[config.mk]
export PLATFORM = ihp-sg13g2
export DESIGN_NAME = pe_chain_feeder
export DESIGN_NICKNAME = d
export VERILOG_FILES = /design/src/rtl/pe_chain_feeder.sv
export SDC_FILE = /design/constraint.sdc
export NUM_CORES = 1
export LEC_CHECK = 0
export BUFFER_PORTS_ARGS = -buffer_cell sg13g2_buf_1
export CORE_MARGIN = 18
export CORE_UTILIZATION = 50
export CTS_CLUSTER_SIZE = 4
export DETAILED_ROUTE_END_ITERATION = 10
export PLACE_DENSITY = 0.79
export SETUP_SLACK_MARGIN = 0.3
export SYNTH_ARGS = -nofsm -noshare
export SYNTH_HDL_FRONTEND = slang
export SYNTH_SLANG_ARGS = --single-unit
[constraint.sdc]
create_clock -name clock -period 3.39 [get_ports clock]
set_clock_uncertainty 0.1 [all_clocks]
set_input_delay 0.1695 -clock clock [delete_from_list [all_inputs] [get_ports clock]]
set_output_delay 0.1695 -clock clock [all_outputs]
set_load 0.005 [all_outputs]
[src/rtl/pe_chain_feeder.sv]
// rtl/pe_chain_feeder.sv - weight loader and activation streamer for the input side of a linear PE chain
module pe_chain_feeder #(
    parameter int DATA_W    = 8,
    parameter int SUM_W     = 16,
    parameter int CHAIN_LEN = 4,
    parameter int AW        = 2,
    parameter int CNT_W     = 16
) (
    input  logic              clock,
    input  logic              reset,
    input  logic              cfg_wr_en,
    input  logic [AW-1:0]     cfg_wr_addr,
    input  logic [DATA_W-1:0] cfg_wr_data,
    input  logic              start,
    input  logic [CNT_W-1:0]  num_vec,
    input  logic [SUM_W-1:0]  bias,
    input  logic              act_valid,
    input  logic [DATA_W-1:0] act_data,
    output logic              act_ready,
    output logic              pe_active,
    output logic [DATA_W-1:0] pe_datain,
    output logic [DATA_W-1:0] pe_win,
    output logic              pe_wwrite,
    output logic [SUM_W-1:0]  pe_sumin,
    output logic              busy,
    output logic              done
);

    typedef enum logic [2:0] {
        S_IDLE,
        S_LOAD,
        S_SETTLE,
        S_STREAM,
        S_DRAIN,
        S_DONE
    } state_t;

    state_t              r_state;
    logic [DATA_W-1:0]   r_wbuf [CHAIN_LEN];
    logic [DATA_W-1:0]   r_wjob [CHAIN_LEN];
    logic [AW-1:0]       r_idx;
    logic [CNT_W-1:0]    r_count;
    logic [CNT_W-1:0]    r_num_vec;
    logic [SUM_W-1:0]    r_bias;

    logic                w_idle;
    logic                w_start_acc;
    logic                w_hs;
    logic                w_last_idx;
    logic [AW-1:0]       w_load_sel;
    logic [CNT_W-1:0]    w_count_inc;

    assign w_idle      = (r_state == S_IDLE);
    assign w_start_acc = start && w_idle;
    assign act_ready   = (r_state == S_STREAM) && (r_count < r_num_vec);
    assign w_hs        = act_valid && act_ready;
    assign w_last_idx  = (r_idx == AW'(CHAIN_LEN - 1));
    assign w_load_sel  = AW'(CHAIN_LEN - 1) - r_idx;
    assign w_count_inc = r_count + 1'b1;

    // Host-visible weight buffer; writable only while no job is running.
    always_ff @(posedge clock or posedge reset) begin
        if (reset) begin
            for (int i = 0; i < CHAIN_LEN; i++) begin
                r_wbuf[i] <= '0;
            end
        end else if (cfg_wr_en && w_idle) begin
            r_wbuf[cfg_wr_addr] <= cfg_wr_data;
        end
    end

    // Job copy is taken from the pre-edge buffer so a write landing with start stays out of this job.
    always_ff @(posedge clock or posedge reset) begin
        if (reset) begin
            r_state   <= S_IDLE;
            r_idx     <= '0;
            r_count   <= '0;
            r_num_vec <= '0;
            r_bias    <= '0;
            pe_active <= 1'b0;
            pe_datain <= '0;
            pe_win    <= '0;
            pe_wwrite <= 1'b0;
            pe_sumin  <= '0;
            busy      <= 1'b0;
            done      <= 1'b0;
            for (int i = 0; i < CHAIN_LEN; i++) begin
                r_wjob[i] <= '0;
            end
        end else begin
            done <= 1'b0;
            case (r_state)
                S_IDLE: begin
                    pe_active <= 1'b0;
                    pe_datain <= '0;
                    pe_win    <= '0;
                    pe_wwrite <= 1'b0;
                    pe_sumin  <= '0;
                    busy      <= 1'b0;
                    if (w_start_acc) begin
                        r_num_vec <= num_vec;
                        r_bias    <= bias;
                        r_idx     <= '0;
                        r_count   <= '0;
                        busy      <= 1'b1;
                        for (int i = 0; i < CHAIN_LEN; i++) begin
                            r_wjob[i] <= r_wbuf[i];
                        end
                        r_state   <= S_LOAD;
                    end
                end
                S_LOAD: begin
                    pe_wwrite <= 1'b1;
                    pe_win    <= r_wjob[w_load_sel];
                    pe_active <= 1'b0;
                    pe_datain <= '0;
                    pe_sumin  <= '0;
                    if (w_last_idx) begin
                        r_idx   <= '0;
                        r_state <= S_SETTLE;
                    end else begin
                        r_idx <= r_idx + 1'b1;
                    end
                end
                S_SETTLE: begin
                    pe_wwrite <= 1'b0;
                    pe_win    <= '0;
                    r_state   <= (r_num_vec == '0) ? S_DRAIN : S_STREAM;
                end
                S_STREAM: begin
                    if (w_hs) begin
                        pe_active <= 1'b1;
                        pe_datain <= act_data;
                        pe_sumin  <= r_bias;
                        r_count   <= w_count_inc;
                        if (w_count_inc == r_num_vec) begin
                            r_state <= S_DRAIN;
                        end
                    end else begin
                        pe_active <= 1'b0;
                        pe_datain <= '0;
                        pe_sumin  <= '0;
                    end
                end
                S_DRAIN: begin
                    pe_active <= 1'b0;
                    pe_datain <= '0;
                    pe_sumin  <= '0;
                    if (w_last_idx) begin
                        r_idx   <= '0;
                        r_state <= S_DONE;
                    end else begin
                        r_idx <= r_idx + 1'b1;
                    end
                end
                S_DONE: begin
                    done    <= 1'b1;
                    busy    <= 1'b0;
                    r_state <= S_IDLE;
                end
                default: begin
                    r_state <= S_IDLE;
                end
            endcase
        end
    end

endmodule

== Word level (Yosys, flattened, before mapping) ==
Cells that the tools add are included.

* Magnitude comparators: 4
* Eq/ne operators: 12
* Bitwise operators: 2
* Add/subtract/negate cells: 3
* Mux-type cells: 30
* Reduce and logical (&&, ||, !) cells: 19

{| class="wikitable"
|+ Operators with widths
! operator !! number
|-
| $pmux W16 S2 || 2
|-
| $mux W16 || 3
|-
| $bwmux W32 || 1
|-
| $mux W8 || 4
|-
| $pmux W8 S2 || 2
|-
| $mux W3 || 6
|-
| $add A16 B1 Y16 const B || 1
|-
| $bmux W8 S2 || 1
|-
| $demux W8 S2 || 1
|-
| $eq A16 B16 Y1 || 1
|-
| $logic_not A16 Y1 || 1
|-
| $lt A16 B16 Y1 || 1
|-
| $pmux W3 S5 || 1
|-
| $reduce_bool A2 Y1 || 5
|-
| $eq A3 B2 Y1 const B || 2
|-
| $eq A3 B3 Y1 const B || 2
|-
| $ge A3 B3 Y1 const B || 2
|-
| $ne A2 B2 Y1 const B || 3
|-
| $not A2 Y3 || 2
|-
| $pmux W1 S2 || 3
|-
| $logic_and A1 B1 Y1 || 5
|-
| $reduce_and A5 Y1 || 1
|-
| $mux W2 || 2
|-
| $ne A2 B1 Y1 const B || 2
|-
| 12 further kinds || 16
|}

* Flip-flop bits (word level): 153
* Logic and storage cells: 90
* Input port bits: 55
* Output and inout bits: 37

== Longest topological paths before layout ==
* Depth after elaboration: 6
* Mapped depth: 10
* Gate-level depth less buffers: 7

== Worst setup path before layout ==
OpenSTA, ideal clock, no wires.

* Kind: reg2reg
* Start: register r_count[1]
* End: register r_state[2]
* Arrival time: 1376 ps
* Clock period less this slack: 1592 ps
* Setup time: 116 ps
* Stages on the path, launching flop included: 10
* Data required time: 3174 ps
* Buffers on the path: 2
* Slack: 1798 ps
* Cell sequence: dfrbpq_1 -> buf_16 -> nand4_1 -> buf_4 -> or4_2 -> xnor2_1 -> a21o_1 -> or4_2 -> nor4_2 -> or2_1

* Cells in the longest elaborated chain, start to end: 5
* Elaborated cells on any way between the ends: 8
* Classes of those cells: add/sub: 1; order compare: 1; eq/ne: 3; reduce/logical: 3

{| class="wikitable"
|+ RTL lines
! element !! RTL line !! RTL
|-
| start: declaration || 42 || <nowiki>logic [CNT_W-1:0] r_count;</nowiki>
|-
| start signal: assignment || 135 || <nowiki>r_count <= w_count_inc;</nowiki>
|-
| branches (longest 4 deep; another with $add A16 B1 Y16) || n/a ||
|-
| $reduce_and A5 Y1 (no source line) (*) || n/a ||
|-
| end signal: assignment || 128 || <nowiki>r_state <= (r_num_vec == '0) ? S_DRAIN : S_STREAM;</nowiki>
|-
| end: declaration || 38 || <nowiki>state_t r_state;</nowiki>
|}

Every way passes the cells marked *.
A chain may end at the register's enable or synchronous reset.

== Worst setup path in the final report ==
* Start: register r_num_vec[13]
* End: register pe_datain[2]

* Cells in the longest elaborated chain, start to end: 5

{| class="wikitable"
|+ RTL lines
! element !! RTL line !! RTL
|-
| start: declaration || 43 || <nowiki>logic [CNT_W-1:0] r_num_vec;</nowiki>
|-
| start signal: assignment || 101 || <nowiki>r_num_vec <= num_vec;</nowiki>
|-
| $lt A16 B16 Y1 || 55 || <nowiki>assign act_ready = (r_state == S_STREAM) && (r_count < r_num_vec);</nowiki>
|-
| $logic_and A1 B1 Y1 || 55 ||
|-
| $logic_and A1 B1 Y1 || 56 || <nowiki>assign w_hs = act_valid && act_ready;</nowiki>
|-
| $mux W8 || 131 || <nowiki>if (w_hs) begin</nowiki>
|-
| $pmux W8 S2 || 92 || <nowiki>case (r_state)</nowiki>
|-
| end signal: assignment || 133 || <nowiki>pe_datain <= act_data;</nowiki>
|-
| end: declaration || 21 || <nowiki>output logic [DATA_W-1:0] pe_datain,</nowiki>
|}

Every way passes these cells.

==> metrics <==
status=complete, but fails checks; failing checks=fanout limit; Top Usage Layer GRT=Metal2; synthesized area per cell=19.6 sq um; largest net degree at the start of global routing=17; max-cap violations=0; Syn. warnings=1; Routed Antenna Nets=0; DRT Pass-1 Iters=4; Global Route Metal4 Usage=0%; power density cells=276 mW/mm^2; Core ar.=0.0267 sq mm; RSZ-0062 raised after global routing=false; initial antenna violation count=0; Wirelength per Cell=26.7 microns; Setup crit start kind=flop; Diodes inserted=0; Metal3 GRT Util=12.2%; # resized after CTS=0; Worst-Margin Slew=0.650 ns; DRT iter0 DRCs=310; Routed WL=23,900 microns; Unique masters post-synth=37; element type at the critical path end=flop; global-route wire length before repair=37,400 microns; CTS Hold Buffers Added=48; via/cell ratio=6.09; Worst Setup Path Type=reg -> reg; Synth area leaders=dfrbpq_1 (55%), mux2_1 (11%), o21ai_1 (4.5%); peak fanout along the critical path=8; via count=5,440; FF-to-FF Start=r_num_vec[13]$_DFFE_PP0P_; Hold Path Depth=4; fin nets=944; area used by multi-input combinational logic=0.00501 sq mm; Commonest cells post-synth=dfrbpq_1 (153), mux2_1 (82), nand2_1 (69); Yosys top cell by area=dfrbpq_1; FF+latch count, synth=153; Peak VDD IR=3.25 mV; Worst-path clk slew=0.02 ns; Area Growth Syn to Fin=20.1%; Hold Startpoint=start; Tapcell Cnt=0; most common cell in the synthesized netlist=dfrbpq_1; dpl hpwl=16,900 microns; Mapped Area=0.0135 sq mm; pins over their slew limit=0; vias in the first global route=5,610; CTS tree=built; dpl cell area=0.0139 sq mm; share of cells above drive strength 1=6.60%; Seq/Total Area, Yosys=55.3%; Rows=43; setup TNS=0 ns; CTS max path bufs=3; Hold Vio Cnt, Final=0; Mapped Cells=691; register area=0.00750 sq mm; Leakage=779 nW; Chip Width=201 microns; Max Fclk=459 MHz; total power=0.00449 W; CTS sink count=153; design area=0.0163 sq mm; GRT Util Overall=8.04%; Residual DRC=0; Final Setup Violations=0; global-route Metal2 utilization=20.9%; clock period minus final worst setup slack=2.18 ns; max-fanout violation count=1; Overflow after GRT=0; io pins=92; Starting Density=50.8%; Mapped Nets=746; total CTS buffers=49; relative slew slack=74.1%; Hold Crit Class=in -> reg; FF-to-FF path depth=10; worst path required time=3.53 ns; # fillers=1,259; Synth Flop Type=dfrbpq_1; share of the synthesized area in the top cell type=55.3%; fin crit share=64.3%; die height=201 microns; Data arrival, critical path=2.32 ns; CTS root buf=buf_8; worst r2r dst=pe_datain[2]$_DFFE_PP0P_; Worst-Skew Late Latency=0.37 ns; Post-CTS Setup Inserts=0; FF-to-FF setup slack=1.21 ns; Final Wtd Congestion=0.498; # H-tree levels=5; DIE AREA=0.0402 sq mm; IO Port Bufs=91; hold worst-path end=r_idx[1]$_DFFE_PP0P_
[cell usage in the layout, fill, tap and decap left out, types with 8 or more instances in the layout]
cell type | netlist | routed
dlygate4sd3_1 | 0 | 48
a21o_1 | 13 | 13
nand2b_1 | 18 | 18
inv_1 | 57 | 64
dfrbpq_1 | 153 | 153
mux2_1 | 82 | 82
buf_8 | 12 | 33
nor3_1 | 8 | 8
buf_16 | 2 | 16
mux4_1 | 8 | 8
nand2_1 | 69 | 69
nor2_1 | 29 | 29
nor2b_1 | 15 | 15
nand3_1 | 9 | 9
a21oi_1 | 21 | 21
a22oi_1 | 24 | 24
xnor2_1 | 13 | 13
o21ai_1 | 67 | 67
buf_1 | 28 | 154
[stage by stage]
step | cells | setup WS, ns | util, % | hold slack, ns
6_report | 894 | 1.21 | 60.9 | 0.0443
5_1_grt | 894 | 1.06 | 60.9 | 0.0327
4_1_cts | 894 | 1.22 | 60.9 | 0.0207
3_5_place_dp | 790 | 1.29 | 52.2 | 0.176
3_3_place_gp | 790 | 1.34 | 52.2 | 0.169
2_1_floorplan | 691 | 0.306 | - | 0.165
[worst max path at each step]
stage	slack (ns)	startpoint	cells past startpoint	endpoint
6_report	1.21	r_num_vec[13]$_DFFE_PP0P_	10	pe_datain[2]$_DFFE_PP0P_
5_1_grt	1.06	r_count[1]$_DFFE_PP0P_	11	pe_sumin[8]$_DFFE_PP0P_
4_1_cts	1.22	r_num_vec[15]$_DFFE_PP0P_	10	pe_sumin[9]$_DFFE_PP0P_
3_5_place_dp	1.29	r_num_vec[15]$_DFFE_PP0P_	10	pe_sumin[9]$_DFFE_PP0P_
3_3_place_gp	1.34	r_count[9]$_DFFE_PP0P_	10	pe_datain[2]$_DFFE_PP0P_
2_1_floorplan	0.31	reset	1	busy$_DFFE_PP0P_
[area by class of cell]
type	count	area share, %
Timing Repair Buffer	202	11.7
Multi-Input combinational cell	426	30.8
Clock buffer	49	9.25
Clock inverter	7	0.234
Inverter	57	1.91
Sequential cell	153	46.1
[worst max-delay path: stages, from the launching register on]
cell	delay (ns)
dfrbpq_1	0.26
xnor2_1	0.14
nand4_1	0.19
nor4_1	0.22
o21ai_1	0.11
nand3_1	0.14
buf_1	0.18
buf_1	0.16
buf_1	0.21
buf_1	0.23
o21ai_1	0.11
[logic make-up after synthesis]
logic type             Yosys count  share of synthesized area [%]
AND/OR/NAND/NOR                189                           12.4
flip-flops                     153                           55.3
AO/OA/AOI/OAI                  129                           9.47
buffers and inverters          112                           7.66
multiplexers                    90                           13.2
XOR/XNOR                        18                           1.93
[power breakdown]
part / internal [W] / switching (W)
registers: 0.00239 / 0
clock network: 0.00140 / 0.000610
logic: 0.0000437 / 0.0000386
[layer usage]
layer | routed length, microns | part of all wire, % | vias up
Metal1 | - | - | 2890
Metal2 | 13200 | 55 | 2458
Metal3 | 10200 | 43 | 92
Metal4 | 444 | 1.9 | 0
Metal5 | 0 | 0 | -
[state kept, by name, indices dropped and copies added, names as in the netlist, 2 cells and up]
signal	cells
r_wbuf	32
r_wjob	32
pe_sumin	16
r_bias	16
r_count	16
r_num_vec	16
pe_datain	8
pe_win	8
r_state	3
r_idx	2
Note: power is estimated with default switching activity, not from simulation.
